**config.mk**
```make
export PLATFORM = asap7
export DESIGN_NAME = multicycle_ctrl
export DESIGN_NICKNAME = d
export VERILOG_FILES = /design/src/rtl/multicycle_ctrl.sv
export SDC_FILE = /design/constraint.sdc
export NUM_CORES = 1
export LEC_CHECK = 0
export BUFFER_PORTS_ARGS = -buffer_cell BUFx3_ASAP7_75t_R
export CAP_MARGIN = 20
export CORE_MARGIN = 1.2
export CORE_UTILIZATION = 38
export CORNER = TC
export DETAILED_ROUTE_END_ITERATION = 10
export SYNTH_ARGS = -nofsm -noshare
export SYNTH_HDL_FRONTEND = slang
export SYNTH_SLANG_ARGS = --single-unit
```
**constraint.sdc**
```tcl
# times in ps, capacitances in fF
create_clock -name clk -period 260 [get_ports clk]
set_input_delay 39 -clock clk [delete_from_list [all_inputs] [get_ports clk]]
set_output_delay 39 -clock clk [all_outputs]
set_load 2 [all_outputs]
```
**src/rtl/multicycle_ctrl.sv**
```systemverilog
`default_nettype none
// +----------------------------------------------------------------------------+
// | Module      : multicycle_ctrl                                              |
// | Description : Main control FSM of the multicycle MIPS core with a          |
// |               memory-wait watchdog.                                        |
// | Revision    : 1.0 - initial release                                        |
// +----------------------------------------------------------------------------+
module multicycle_ctrl #(
   parameter int MEM_TIMEOUT = 255
) (
   input  logic       clk,
   input  logic       reset,
   input  logic [5:0] op,
   input  logic       zero,
   input  logic       mem_ready,
   output logic       iord,
   output logic       irwrite,
   output logic       memwrite,
   output logic       regwrite,
   output logic       regdst,
   output logic       memtoreg,
   output logic       alusrca,
   output logic [1:0] alusrcb,
   output logic [1:0] aluop,
   output logic [1:0] pcsrc,
   output logic       pcen,
   output logic [3:0] state,
   output logic       instr_done,
   output logic       illegal_op,
   output logic       mem_timeout
);

   localparam logic [3:0] c_fetch  = 4'd0;
   localparam logic [3:0] c_decode = 4'd1;
   localparam logic [3:0] c_memadr = 4'd2;
   localparam logic [3:0] c_memrd  = 4'd3;
   localparam logic [3:0] c_memwb  = 4'd4;
   localparam logic [3:0] c_memwr  = 4'd5;
   localparam logic [3:0] c_rtex   = 4'd6;
   localparam logic [3:0] c_rtwb   = 4'd7;
   localparam logic [3:0] c_beqex  = 4'd8;
   localparam logic [3:0] c_addiex = 4'd9;
   localparam logic [3:0] c_addiwb = 4'd10;
   localparam logic [3:0] c_jex    = 4'd11;

   localparam logic [5:0] c_op_lw   = 6'b100011;
   localparam logic [5:0] c_op_sw   = 6'b101011;
   localparam logic [5:0] c_op_rtyp = 6'b000000;
   localparam logic [5:0] c_op_beq  = 6'b000100;
   localparam logic [5:0] c_op_addi = 6'b001000;
   localparam logic [5:0] c_op_j    = 6'b000010;

   localparam int c_cnt_w = (MEM_TIMEOUT < 1) ? 1 : $clog2(MEM_TIMEOUT + 1);
   localparam logic [c_cnt_w-1:0] c_cnt_max = c_cnt_w'(MEM_TIMEOUT);

   logic [3:0]         r_state;
   logic [3:0]         w_state_next;
   logic [c_cnt_w-1:0] r_cnt;
   logic [c_cnt_w-1:0] w_cnt_next;
   logic               r_timeout;
   logic               w_waiting;
   logic               w_stalled;
   logic               w_pcwrite;
   logic               w_branch;
   logic               w_op_legal;

   assign w_op_legal = (op == c_op_lw)   || (op == c_op_sw)  || (op == c_op_rtyp) ||
                       (op == c_op_beq)  || (op == c_op_addi) || (op == c_op_j);

   // Next-state logic
   always_comb begin
      w_state_next = c_fetch;
      case (r_state)
         c_fetch:  w_state_next = mem_ready ? c_decode : c_fetch;
         c_decode: begin
            case (op)
               c_op_lw, c_op_sw: w_state_next = c_memadr;
               c_op_rtyp:        w_state_next = c_rtex;
               c_op_beq:         w_state_next = c_beqex;
               c_op_addi:        w_state_next = c_addiex;
               c_op_j:           w_state_next = c_jex;
               default:          w_state_next = c_fetch;
            endcase
         end
         c_memadr: w_state_next = (op == c_op_lw) ? c_memrd : c_memwr;
         c_memrd:  w_state_next = mem_ready ? c_memwb : c_memrd;
         c_memwb:  w_state_next = c_fetch;
         c_memwr:  w_state_next = mem_ready ? c_fetch : c_memwr;
         c_rtex:   w_state_next = c_rtwb;
         c_rtwb:   w_state_next = c_fetch;
         c_beqex:  w_state_next = c_fetch;
         c_addiex: w_state_next = c_addiwb;
         c_addiwb: w_state_next = c_fetch;
         c_jex:    w_state_next = c_fetch;
         default:  w_state_next = c_fetch;
      endcase
   end

   always_ff @(posedge clk or posedge reset) begin
      if (reset) begin
         r_state <= c_fetch;
      end else begin
         r_state <= w_state_next;
      end
   end

   // Watchdog: a waiting state only exits on mem_ready, so clearing on
   // mem_ready also covers clearing on every state change.
   assign w_waiting = (r_state == c_fetch) || (r_state == c_memrd) || (r_state == c_memwr);
   assign w_stalled = w_waiting && !mem_ready;

   always_comb begin
      w_cnt_next = '0;
      if (w_stalled) begin
         w_cnt_next = (r_cnt == c_cnt_max) ? r_cnt : r_cnt + 1'b1;
      end
   end

   always_ff @(posedge clk or posedge reset) begin
      if (reset) begin
         r_cnt     <= '0;
         r_timeout <= 1'b0;
      end else begin
         r_cnt <= w_cnt_next;
         if (w_stalled && (w_cnt_next == c_cnt_max)) begin
            r_timeout <= 1'b1;
         end
      end
   end

   // Output decode
   always_comb begin
      iord       = 1'b0;
      irwrite    = 1'b0;
      memwrite   = 1'b0;
      regwrite   = 1'b0;
      regdst     = 1'b0;
      memtoreg   = 1'b0;
      alusrca    = 1'b0;
      alusrcb    = 2'b00;
      aluop      = 2'b00;
      pcsrc      = 2'b00;
      w_pcwrite  = 1'b0;
      w_branch   = 1'b0;
      instr_done = 1'b0;
      illegal_op = 1'b0;
      case (r_state)
         c_fetch: begin
            alusrcb   = 2'b01;
            irwrite   = mem_ready;
            w_pcwrite = mem_ready;
         end
         c_decode: begin
            alusrcb    = 2'b11;
            illegal_op = !w_op_legal;
         end
         c_memadr: begin
            alusrca = 1'b1;
            alusrcb = 2'b10;
         end
         c_memrd: begin
            iord = 1'b1;
         end
         c_memwb: begin
            memtoreg   = 1'b1;
            regwrite   = 1'b1;
            instr_done = 1'b1;
         end
         c_memwr: begin
            iord       = 1'b1;
            memwrite   = 1'b1;
            instr_done = mem_ready;
         end
         c_rtex: begin
            alusrca = 1'b1;
            aluop   = 2'b10;
         end
         c_rtwb: begin
            regdst     = 1'b1;
            regwrite   = 1'b1;
            instr_done = 1'b1;
         end
         c_beqex: begin
            alusrca    = 1'b1;
            aluop      = 2'b01;
            pcsrc      = 2'b01;
            w_branch   = 1'b1;
            instr_done = 1'b1;
         end
         c_addiex: begin
            alusrca = 1'b1;
            alusrcb = 2'b10;
         end
         c_addiwb: begin
            regwrite   = 1'b1;
            instr_done = 1'b1;
         end
         c_jex: begin
            pcsrc      = 2'b10;
            w_pcwrite  = 1'b1;
            instr_done = 1'b1;
         end
         default: begin
            alusrcb = 2'b00;
         end
      endcase
   end

   assign pcen        = w_pcwrite | (w_branch & zero);
   assign state       = r_state;
   assign mem_timeout = r_timeout;

endmodule
`default_nettype wire

```
After elaboration in Yosys (flattened, before gate mapping)
Index checks and enable logic that the tools add are counted.
{"block": "word_totals", "out_inout_bits": 21, "reg_bits": 13, "inputBits": 10}
{"block": "classes", "n_addsub": 1, "eq_ne": 18, "n_bitwise": 2, "mux": 22, "n_reduce_logical": 19}
{"operator": "$pmux 4 s7", "n": 1}
{"operator": "$pmux 4 s5", "n": 1}
{"operator": "$eq 4x3->1 const B", "n": 4}
{"operator": "$eq 4x4->1 const B", "n": 4}
{"operator": "$eq 8x8->1 const B", "n": 2}
{"operator": "$mux 8", "n": 2}
{"operator": "$eq 6x6->1 const B", "n": 2}
{"operator": "$mux 1", "n": 10}
{"operator": "$mux 3", "n": 3}
{"operator": "$add 8x1->8 const B", "n": 1}
{"operator": "$eq 4x2->1 const B", "n": 2}
{"operator": "$pmux 2 s2", "n": 2}
{"operator": "$logic_or 1x1->1", "n": 7}
{"operator": "$eq 6x2->1 const B", "n": 1}
{"operator": "$eq 6x3->1 const B", "n": 1}
{"operator": "$eq 6x4->1 const B", "n": 1}
{"operator": "$logic_not 6->1", "n": 1}
{"operator": "$pmux 2 s3", "n": 1}
{"operator": "$reduce_or 2->1", "n": 3}
{"operator": "$reduce_or 5->1", "n": 1}
{"operator": "$eq 4x1->1 const B", "n": 1}
{"operator": "$logic_not 4->1", "n": 1}
{"operator": "$pmux 1 s2", "n": 2}
{"operator": "$reduce_or 4->1", "n": 1}
{"operator": "5 further kinds", "n": 7}

Depth between registers and ports, before layout
Gate-level depths: netlist of the first run.
{"block": "logic_depth", "ltp_word": 8, "depth_mapped": 6, "ltp_nobuf": 4}

Worst setup path before layout of the first run
Ideal clock, no wire load.
{"block": "synth_path", "kind": "register to register", "start": "register r_cnt[0]", "end": "register r_cnt[6]", "path_buffers": 1, "required_ps": 240.3, "slack_ps": 20.9, "period_less_slack_ps": 239.1, "arrival_ps": 219.4, "stages_incl_launch_ff": 6, "cell_sequence": "DFFASRHQNx1 > OR4x1 > BUFx6f > OR3x1 > NAND2x1 > AND3x2"}
{"block": "synth_via", "elab_chain_cells": 3}
{"item": "start, declared", "line": "58", "source": "logic [c_cnt_w-1:0] r_cnt;"}
{"item": "start signal, assigned", "line": "124", "source": "r_cnt <= w_cnt_next;"}
{"item": "$add 8x1->8 or $eq 8x8->1 (tied branches)", "line": "115", "source": "w_cnt_next = (r_cnt == c_cnt_max) ? r_cnt : r_cnt + 1'b1;"}
{"item": "$mux 8 *", "line": "115"}
{"item": "$mux 8 *", "line": "114", "source": "if (w_stalled) begin"}
{"item": "via w_cnt_next[6]", "line": "59", "source": "logic [c_cnt_w-1:0] w_cnt_next;"}
Mark *: on every way through the listed nets, which the timed path passes. The rest lies on a longest branch.
A chain may end at the register's enable or synchronous reset.

Worst setup path after layout of the first run
{"block": "layout_path", "start": "register r_state[3] (netlist: state[3])", "end": "output pcen"}
{"block": "layout_via", "elab_chain_cells": 4}
{"item": "start, declared", "line": "56", "source": "logic [3:0] r_state;"}
{"item": "start signal, assigned", "line": "101", "source": "r_state <= c_fetch;"}
{"item": "start signal, assigned", "line": "103", "source": "r_state <= w_state_next;"}
{"item": "$eq 4x4->1", "line": "147", "source": "case (r_state)"}
{"item": "$mux 1", "line": "147"}
{"item": "$and 1x1->1", "line": "209", "source": "assign pcen = w_pcwrite | (w_branch & zero);"}
{"item": "$or 1x1->1 *", "line": "209"}
{"item": "end, declared", "line": "26", "source": "output logic pcen,"}
Every way passes the cells marked *; elsewhere a longest branch is shown, timed or not.

==> flow_metrics.tcl, run 1 <==
set metrics [dict create \
    relSlewSlack_pct 65.6 \
    syn2layout_area_growth_pct 41.3 \
    violations "negative setup slack" \
    final_core_util_pct 56.6 \
    clkLatencyLatePin_ps 41 \
    drtIter0Drc 27 \
    fp-row-count 23 \
    path_cells "INVx2 -> BUFx3 -> AND3x1 -> OR3x1 -> BUFx3" \
    yosys_warnings 1 \
    placedCellCount 219 \
    multi_input_area_sq_um 9.78 \
    syn_inst 127 \
    synth_top_area_share_pct 31.1 \
    max_freq_ghz 3.61 \
    synth_top_cell_by_area "DFFASRHQNx1" \
    vias_per_cell 5.87 \
    crit_type "flip-flop to primary output" \
    grt_pass1_vias 1288 \
    nFillCells 235 \
    die_h_um 8.86 \
    synthFlopType "DFFASRHQNx1" \
    post-route-cell-area_sq_um 22.4 \
    cts_root_buf "BUFx2" \
    period_needed_ps 277 \
    dpl.hpwl_um 284 \
    drive_gt1_share_pct 50.8 \
    drc 0 \
    crit_top_cell "BUFx3" \
    yosysMostFrequentCell "AND3x1" \
    rsz0062_at_grt "true" \
    cp_max_fo 6 \
    nNetsFinal 198 \
    synthTopCellsByCount "AND3x1 (15), DFFASRHQNx1 (13), OA21x2 (11)" \
    peakVddDrop_mv 3.30 \
    p_leak_nw 21.7 \
    worstPathArrival_ps 238 \
    hold_path.class "primary input to asynchronous set/reset pin" \
    postRouteAntennaNets 0 \
    yosysSeqAreaShare_pct 31.1 \
    drtPass1Iterations 4 \
    cts_tree "done" \
    crit_required_ps 221 \
    gp_congestion 0.477 \
    syn_area_sq_um 15.8 \
    die-area_sq_um 78.5 \
    syn_area_per_cell_sq_um 0.125 \
    wirelength_um 352 \
    ioPinCount 31 \
    critPathSlowestCell "DFFASRHQNx1" \
    slowest_delay_ps 82 \
    portBuffers 30 \
    setup_viol 9 \
    die_w_um 8.86 \
    synth_cell_types 28 \
    fin_skew_ps 2.90 \
    cts.sinks 13 \
    cp-end-kind "primary output" \
    cp-startpoint "state[3]$_DFF_PP0_" \
    ys_async_sr_fraction_pct 100 \
    worst_slew_pin_slew_ps 110 \
    cts_made_buffers 3 \
    via_count 1367 \
    h-tree-depth 1 \
    grtUsageTotal_pct 5.86 \
    hold_viol 0 \
    fin_cells 233 \
    ctsHoldBuffers 0 \
    powerDensity_nw_per_um2 14400 \
    coreArea_sq_um 39.6 \
    n_antenna_cell 0 \
    r2r-start "state[1]$_DFF_PP0_" \
    pre_cts_ws_ps 21.5 \
    grt_pass1_wl_um 595 \
    initial_core_util_pct 40.1 \
    period_share_pct 106 \
    hold_ws_ps 17.3 \
    clk_path_buf_depth 2 \
    cap_violations 0 \
    drv_slew 0 \
    grt_overflow_total 0 \
    outcome "finished, violations left" \
    clk_pin_slew_ps 23 \
    seqCellArea_sq_um 4.93 \
    wire_per_inst_um 1.51 \
    setup_slack_ps -16.9 \
    placed_area_sq_um 20.8 \
    grt_max_degree 14 \
    synth-seq-cells 13 \
    cp-start-kind "flip-flop" \
    synth_area_leaders "DFFASRHQNx1 (31%), AND3x1 (8.3%), OA21x2 (7.1%)" \
]
## metrics by stage
stage                     setup TNS [ps]  power [mW]
after detailed placement               0       0.264
after global routing                -177       0.337
final                              -82.9       0.324
after floorplan                        0       0.197
after CTS                          -79.6       0.318
after global placement                 0       0.264
## report_power, final
group          internal, mW  total (mW)  switching (mW)
clock network        0.0156      0.0341          0.0185
registers            0.0499      0.0556         0.00571
logic                 0.129       0.234           0.105
total                 0.195       0.324           0.129
## critical path, delay by kind of cell, from the launching register on
family	cells	cell delay, ps
flops	1	82
buf+inv	3	65
simple gates	2	49
## layout by cell type, fill, tap and decap left out, types with 6 or more instances in the layout
cell type,n
AND2x2,7
AND3x1,14
AO21x1,9
BUFx3,49
DFFASRHQNx1,13
INVx1,10
NOR2x1,6
OA21x2,11
OAI21x1,6
TIEHIx1,13
## routing by layer
layer / global-route usage, % / wire, um / up-vias
M1: - / - / 551
M2: 12.5 / 127 / 709
M3: 11.8 / 179 / 81
M4: 1.94 / 26 / 26
M5: 2.30 / 18 / 0
M6: 0 / 0 / 0
M7: 0 / 0 / -
## registers in the layout, summed over array words and instances (netlist names)
signal / cells
mem_timeout: 1
state: 4
r_cnt: 8
## path summary, 6_finish.rpt
| kind | end | slack [ps] | depth (start not counted) |
|---|---|---|---|
| setup / recovery | pcen | -17 | 5 |
| hold / removal | state[2]$_DFF_PP0_ | 17 | 2 |
| hold reg to reg | mem_timeout$_DFFE_PP0P_ | 67 | 2 |
| min in group clk | state[2]$_DFF_PP0_ | 41 | 3 |
| setup reg to reg | r_cnt[6]$_DFF_PP0_ | 6 | 5 |
| max in group asynchronous | r_cnt[6]$_DFF_PP0_ | 219 | 2 |
## logic make-up (layout without fill, tap and decap cells)
group	after synthesis	in the layout	share of synthesized area (%)
buffers and inverters	22	70	8.74
flip-flops	13	13	31.1
other	1	13	0.276
AO/OA/AOI/OAI	32	32	21.9
XOR/XNOR	6	6	6.07
AND/OR/NAND/NOR	53	53	31.9
## area by class of cell
type	instances	area share (%)
flip-flops and latches	13	22.0
repair buffers	53	21.7
tie cells	13	2.54
clock buffers	4	1.30
inverters	13	2.73
well taps	46	5.99
multi-input cells	91	43.7
## timing repair
action	in CTS	in global routing
endpoints found under the setup margin	10	15
setup buffers	7	3
pin swaps	1	0
resized for setup	5	3
No activity file was read; power rests on OpenSTA's default activity.
==> run 2: changes to the inputs <==
--- a/config.mk
+++ b/config.mk
@@ -7,10 +7,13 @@
 export LEC_CHECK = 0
 export BUFFER_PORTS_ARGS = -buffer_cell BUFx3_ASAP7_75t_R
 export CAP_MARGIN = 20
+export CELL_PAD_IN_SITES_DETAIL_PLACEMENT = 1
+export CELL_PAD_IN_SITES_GLOBAL_PLACEMENT = 2
 export CORE_MARGIN = 1.2
-export CORE_UTILIZATION = 38
+export CORE_UTILIZATION = 33
 export CORNER = TC
 export DETAILED_ROUTE_END_ITERATION = 10
+export PLACE_DENSITY_LB_ADDON = 0.1
 export SYNTH_ARGS = -nofsm -noshare
 export SYNTH_HDL_FRONTEND = slang
 export SYNTH_SLANG_ARGS = --single-unit
==> run 2 against run 1 <==
Against the previous run:
- final cell count rose by 2.1%
- clock skew fell by 0.32 ps
- largest cell class unchanged
- setup slack improved by 4.3 ps
- routed wire length rose by 17%
- core utilization fell by 7.5 points
- flip-flop and latch count did not move
- first-iteration DRC count fell by 41%
- highest routed layer unchanged
- cell area rose by 1.6%
- combinational power barely moved
- the run still ends with negative setup slack unresolved
- hold slack got worse by 0.81 ps
==> flow_metrics.tcl, run 2 (synthesis results as in run 1) <==
set metrics [dict create \
    outcome "finished, violations left" \
    violations "negative setup slack" \
    use_m3_pct 14.2 \
    dpl.hpwl_um 305 \
    hold_viol 0 \
    r2r-start "state[2]$_DFF_PP0_" \
    rsz0062_at_grt "true" \
    seqCellArea_sq_um 4.93 \
    multi_input_area_sq_um 9.74 \
    syn2layout_area_growth_pct 43.5 \
    post-route-cell-area_sq_um 22.7 \
    portBuffers 30 \
    cp-start-kind "flip-flop" \
    switching_power_mw 0.133 \
    die_w_um 9.33 \
    ctsHoldBuffers 0 \
    gp_congestion 0.518 \
    fin_skew_ps 2.58 \
    cp_max_fo 9 \
    cts_tree "done" \
    use_m2_pct 11.4 \
    grt_pass1_vias 1519 \
    drv_slew 0 \
    hold_path.class "primary input to asynchronous set/reset pin" \
    drtIter0Drc 16 \
    p_leak_nw 22.6 \
    final_core_util_pct 49.1 \
    clkLatencyLatePin_ps 42 \
    cts_root_buf "BUFx2" \
    wl_m2_um 149 \
    cp-startpoint "state[2]$_DFF_PP0_" \
    powerDensity_nw_per_um2 14100 \
    placed_area_sq_um 20.4 \
    wl_m3_um 225 \
    die_h_um 9.33 \
    m4_length_um 20 \
    via_count 1399 \
    grt_overflow_total 0 \
    reg2reg_to "r_cnt[6]$_DFF_PP0_" \
    coreArea_sq_um 46.3 \
    crit_required_ps 221 \
    wirelength_um 412 \
    busiest_layer "M3" \
    layout_common_cells "BUFx3 (46), AND3x1 (13), DFFASRHQNx1 (13), TIEHIx1 (13), OA21x2 (11)" \
    worstPathArrival_ps 234 \
    clk_pin_slew_ps 25 \
    setup_viol 9 \
    crit_type "flip-flop to primary output" \
    drc 0 \
    ioPinCount 31 \
    reg2reg_setup_slack_ps 7 \
    p_sw_share_pct 41.3 \
    final_common_cell "BUFx3" \
    worst_slew_pin_slew_ps 116 \
    drive_gt1_share_pct 52.7 \
    relSlewSlack_pct 63.8 \
    pwr-share-seq_pct 17.3 \
    nNetsFinal 199 \
    period_share_pct 105 \
    cts_made_buffers 3 \
    top_register "r_cnt" \
    r2r_cells 6 \
    period_needed_ps 273 \
    largest_reg_flops 8 \
    setup_slack_ps -12.6 \
    peakVddDrop_mv 2.69 \
    drtPass1Iterations 2 \
    p_clk_share_pct 11.1 \
    clk_path_buf_depth 2 \
    p_int_mw 0.189 \
    max_freq_ghz 3.67 \
    fp-row-count 25 \
    die-area_sq_um 87.0 \
    power.share.combinational_pct 71.6 \
    m4_usage_pct 1.68 \
    n_antenna_cell 0 \
    h-tree-depth 1 \
    cts.sinks 13 \
    grtUsageTotal_pct 6.10 \
    cap_violations 0 \
    wire_per_inst_um 1.73 \
    cp-end-kind "primary output" \
    vias_per_cell 5.88 \
    initial_core_util_pct 34.2 \
    nFillCells 341 \
    grt_max_degree 14 \
    grt_pass1_wl_um 702 \
    postRouteAntennaNets 0 \
]
## run 2: cell types whose count changed in the layout (fill, tap and decap cells not counted), moves of 2 or more
cell    previous run  this run
BUFx3             49        46
AND2x4             3         1
BUFx6f             4         7
AND2x2             7         9
## run 2: routing by layer
layer / part of all wire (%) / vias to the layer above
M5: 3.9 / 0
M4: 4.9 / 20
M7: 0 / -
M2: 36 / 769
M3: 55 / 57
M1: - / 553
M6: 0 / 0
## run 2: worst max path at each step
stage / cells past startpoint / end
3_5_place_dp: 5 / pcen
3_3_place_gp: 5 / pcen
4_1_cts: 5 / iord
5_1_grt: 6 / instr_done
6_report: 6 / instr_done
2_1_floorplan: 5 / r_cnt[6]$_DFF_PP0_
## run 2: stage by stage
stage / hold WS, ps / cells / setup WS [ps] / setup TNS, ps / power (mW)
2_1_floorplan: 44.6 / 139 / 20.9 / 0 / 0.197
5_1_grt: 18.7 / 238 / -23.2 / -185 / 0.337
6_report: 16.5 / 238 / -12.6 / -70.5 / 0.322
3_3_place_gp: 67.8 / 218 / 25.1 / 0 / 0.256
4_1_cts: 17.7 / 236 / -13.5 / -74.8 / 0.321
3_5_place_dp: 68.0 / 218 / 24.3 / 0 / 0.257
## run 2: final cells by class
class | instances | area share, %
multi-input cells | 91 | 42.8
repair buffers | 54 | 22.5
flip-flops and latches | 13 | 21.7
well taps | 50 | 6.41
inverters | 13 | 2.82
tie cells | 13 | 2.50
clock buffers | 4 | 1.28
## run 2: worst max-delay path, cell delays in order, from the launching register on
cell	delay (ps)
DFFASRHQNx1	63
BUFx6f	26
INVx3	13
AND2x2	26
OA21x2	23
OA21x2	20
BUFx3	18
## run 2: power by group through the flow
stage                     logic, mW  clock network, mW  registers, mW
after floorplan               0.138                  0         0.0594
after global placement        0.199                  0         0.0565
after detailed placement      0.200                  0         0.0566
after CTS                     0.229             0.0363         0.0557
after global routing          0.242             0.0387         0.0562
final                         0.231             0.0357         0.0556
## run 2: timing repair
action,4_1_cts,5_1_grt
endpoints found under the setup margin,14,16
pin swaps,1,1
cloned,1,0
endpoints found under the hold margin,0,0
setup buffers,13,2
gates resized for setup,10,1
==> run 3: changes to the inputs <==
==> config.mk (replaced) <==
export PLATFORM = asap7
export DESIGN_NAME = multicycle_ctrl
export DESIGN_NICKNAME = d
export VERILOG_FILES = /design/src/rtl/multicycle_ctrl.sv
export SDC_FILE = /design/constraint.sdc
export NUM_CORES = 1
export LEC_CHECK = 0
export CAP_MARGIN = 20
export CELL_PAD_IN_SITES_DETAIL_PLACEMENT = 1
export CELL_PAD_IN_SITES_GLOBAL_PLACEMENT = 2
export CORE_MARGIN = 1.2
export CORE_UTILIZATION = 38
export CORNER = TC
export DETAILED_ROUTE_END_ITERATION = 10
export DONT_BUFFER_PORTS = 1
export PLACE_DENSITY_LB_ADDON = 0.1
export SYNTH_ARGS = -nofsm -noshare
export SYNTH_HDL_FRONTEND = slang
export SYNTH_SLANG_ARGS = --single-unit
export TNS_END_PERCENT = 100
==> run 3 against run 2 <==
Against the previous run:
- the run still ends with negative setup slack unresolved
- first-iteration DRC count up 110%
- cell area down 8.4%
- register-to-register slack better by 6 ps
- hold slack worse by 15 ps
- sequential power about the same
- critical path depth down 2
- core utilization up 3.5 points
- sequential share of layout area up 2.0 points
- fmax up 3.1%
- clock power down 4%
- final cell count down 13%
==> flow_metrics.tcl, run 3 (synthesis results as in run 1) <==
set metrics [dict create \
    powerDensity_nw_per_um2 14400 \
    ctsHoldBuffers 0 \
    crit_required_ps 221 \
    period_share_pct 102 \
    cts_tree "done" \
    max_freq_ghz 3.78 \
    switching_power_mw 0.125 \
    clkLatencyLatePin_ps 41 \
    cp_max_fo 4 \
    peakVddDrop_mv 3.76 \
    rsz0062_at_grt "true" \
    wl_m2_um 148 \
    wire_per_inst_um 1.81 \
    r2r-start "state[3]$_DFF_PP0_" \
    vias_per_cell 6.23 \
    via_count 1295 \
    die_h_um 8.86 \
    largest_reg_flops 8 \
    clk_path_buf_depth 2 \
    cp-start-kind "flip-flop" \
    grt_pass1_vias 1226 \
    p_sw_share_pct 41.9 \
    hold_ws_ps 1.42 \
    outcome "finished, violations left" \
    initial_core_util_pct 40.1 \
    fin_skew_ps 2.88 \
    power.share.combinational_pct 70.0 \
    top_register "r_cnt" \
    n_antenna_cell 0 \
    violations "negative setup slack" \
    clk_pin_slew_ps 23 \
    final_common_cell "BUFx3" \
    drtPass1Iterations 4 \
    pwr-share-seq_pct 18.6 \
    setup_viol 1 \
    gp_congestion 0.489 \
    cts_root_buf "BUFx2" \
    ioPinCount 31 \
    die-area_sq_um 78.5 \
    worstPathArrival_ps 226 \
    grt_overflow_total 0 \
    cp-end-kind "primary output" \
    nFillCells 299 \
    syn2layout_area_growth_pct 31.5 \
    drv_slew 0 \
    grtUsageTotal_pct 6.20 \
    cap_violations 0 \
    fp-row-count 23 \
    postRouteAntennaNets 0 \
    hold_path.class "primary input to asynchronous set/reset pin" \
    cts_made_buffers 3 \
    setup_slack_ps -4.51 \
    die_w_um 8.86 \
    nNetsFinal 173 \
    finalSetupTns_ps -4.51 \
    post-route-cell-area_sq_um 20.8 \
    layout_common_cells "BUFx3 (21), DFFASRHQNx1 (13), TIEHIx1 (13), OA21x2 (11), AND3x1 (10)" \
    period_needed_ps 265 \
    h-tree-depth 1 \
    p_leak_nw 19.4 \
    reg2reg_setup_slack_ps 14 \
    wirelength_um 377 \
    crit_type "flip-flop to primary output" \
    worst_slew_pin_slew_ps 112 \
    drc 0 \
    p_int_mw 0.174 \
    p_clk_share_pct 11.4 \
    cts.sinks 13 \
    hold_viol 0 \
    portBuffers 0 \
    reg2reg_to "state[1]$_DFF_PP0_" \
    grt_max_degree 14 \
    placed_area_sq_um 18.2 \
    dpl.hpwl_um 287 \
    drtIter0Drc 34 \
    m4_length_um 34 \
    relSlewSlack_pct 64.8 \
    wl_m3_um 184 \
    p_total_mw 0.299 \
    grt_pass1_wl_um 611 \
    coreArea_sq_um 39.6 \
    r2r_cells 6 \
    drive_gt1_share_pct 46.9 \
]
==> run 3: power groups by stage <==
| stage | Sequential, mW | Clock, mW | Combinational, mW |
|---|---|---|---|
| after floorplan | 0.0594 | 0 | 0.138 |
| after global placement | 0.0606 | 0 | 0.163 |
| after detailed placement | 0.0610 | 0 | 0.163 |
| after CTS | 0.0555 | 0.0351 | 0.195 |
| after global routing | 0.0562 | 0.0373 | 0.220 |
| final | 0.0555 | 0.0342 | 0.209 |
==> run 3: stage by stage <==
stage	std cells	setup slack, ps	util, %
final	208	-4.51	52.7
after global routing	208	-10.9	52.7
after CTS	206	-1.42	50.3
after detailed placement	190	16.7	45.9
after global placement	190	17.7	45.9
after floorplan	139	20.9	-
==> run 3: cell type report <==
| type | count | area [sq um] | area share (%) |
|---|---|---|---|
| multi-input combinational | 91 | 10.2 | 49.0 |
| clock buffer | 4 | 0.292 | 1.40 |
| timing repair buffer | 28 | 2.83 | 13.6 |
| tap | 46 | 1.34 | 6.44 |
| sequential | 13 | 4.93 | 23.7 |
| inverter | 13 | 0.671 | 3.22 |
| tie | 13 | 0.569 | 2.73 |
==> run 3: metal layers <==
layer | vias up | share of wire, % | track usage (%)
M2 | 708 | 39 | 14.2
M1 | 501 | - | -
M7 | - | 0 | 0
M6 | 0 | 0 | 0
M3 | 67 | 49 | 12.1
M4 | 19 | 9.0 | 2.78
M5 | 0 | 2.7 | 1.09
==> run 3: worst max-delay path, stage by stage (launching register included) <==
cell and delay, ps:
DFFASRHQNx1 79, INVx2 24, AND2x4 24, AND4x1 30
OR3x1 25
==> run 3: timing repair <==
item	4_1_cts	5_1_grt
hold endpoints to repair	0	0
cloned	0	0
pin swaps	3	3
setup endpoints to repair	13	9
resized for setup	7	19
setup buffers	12	2
==> run 3: worst max path at each step <==
stage	slack, ps	start	depth (start not counted)	endpoint
finish	-5	state[3]$_DFF_PP0_	4	pcen
global route	-11	state[3]$_DFF_PP0_	4	pcen
CTS	-1	state[1]$_DFF_PP0_	5	pcen
detailed placement	17	state[2]$_DFF_PP0_	4	r_cnt[5]$_DFF_PP0_
global placement	18	state[2]$_DFF_PP0_	5	state[2]$_DFF_PP0_
floorplan	21	r_cnt[0]$_DFF_PP0_	5	r_cnt[6]$_DFF_PP0_
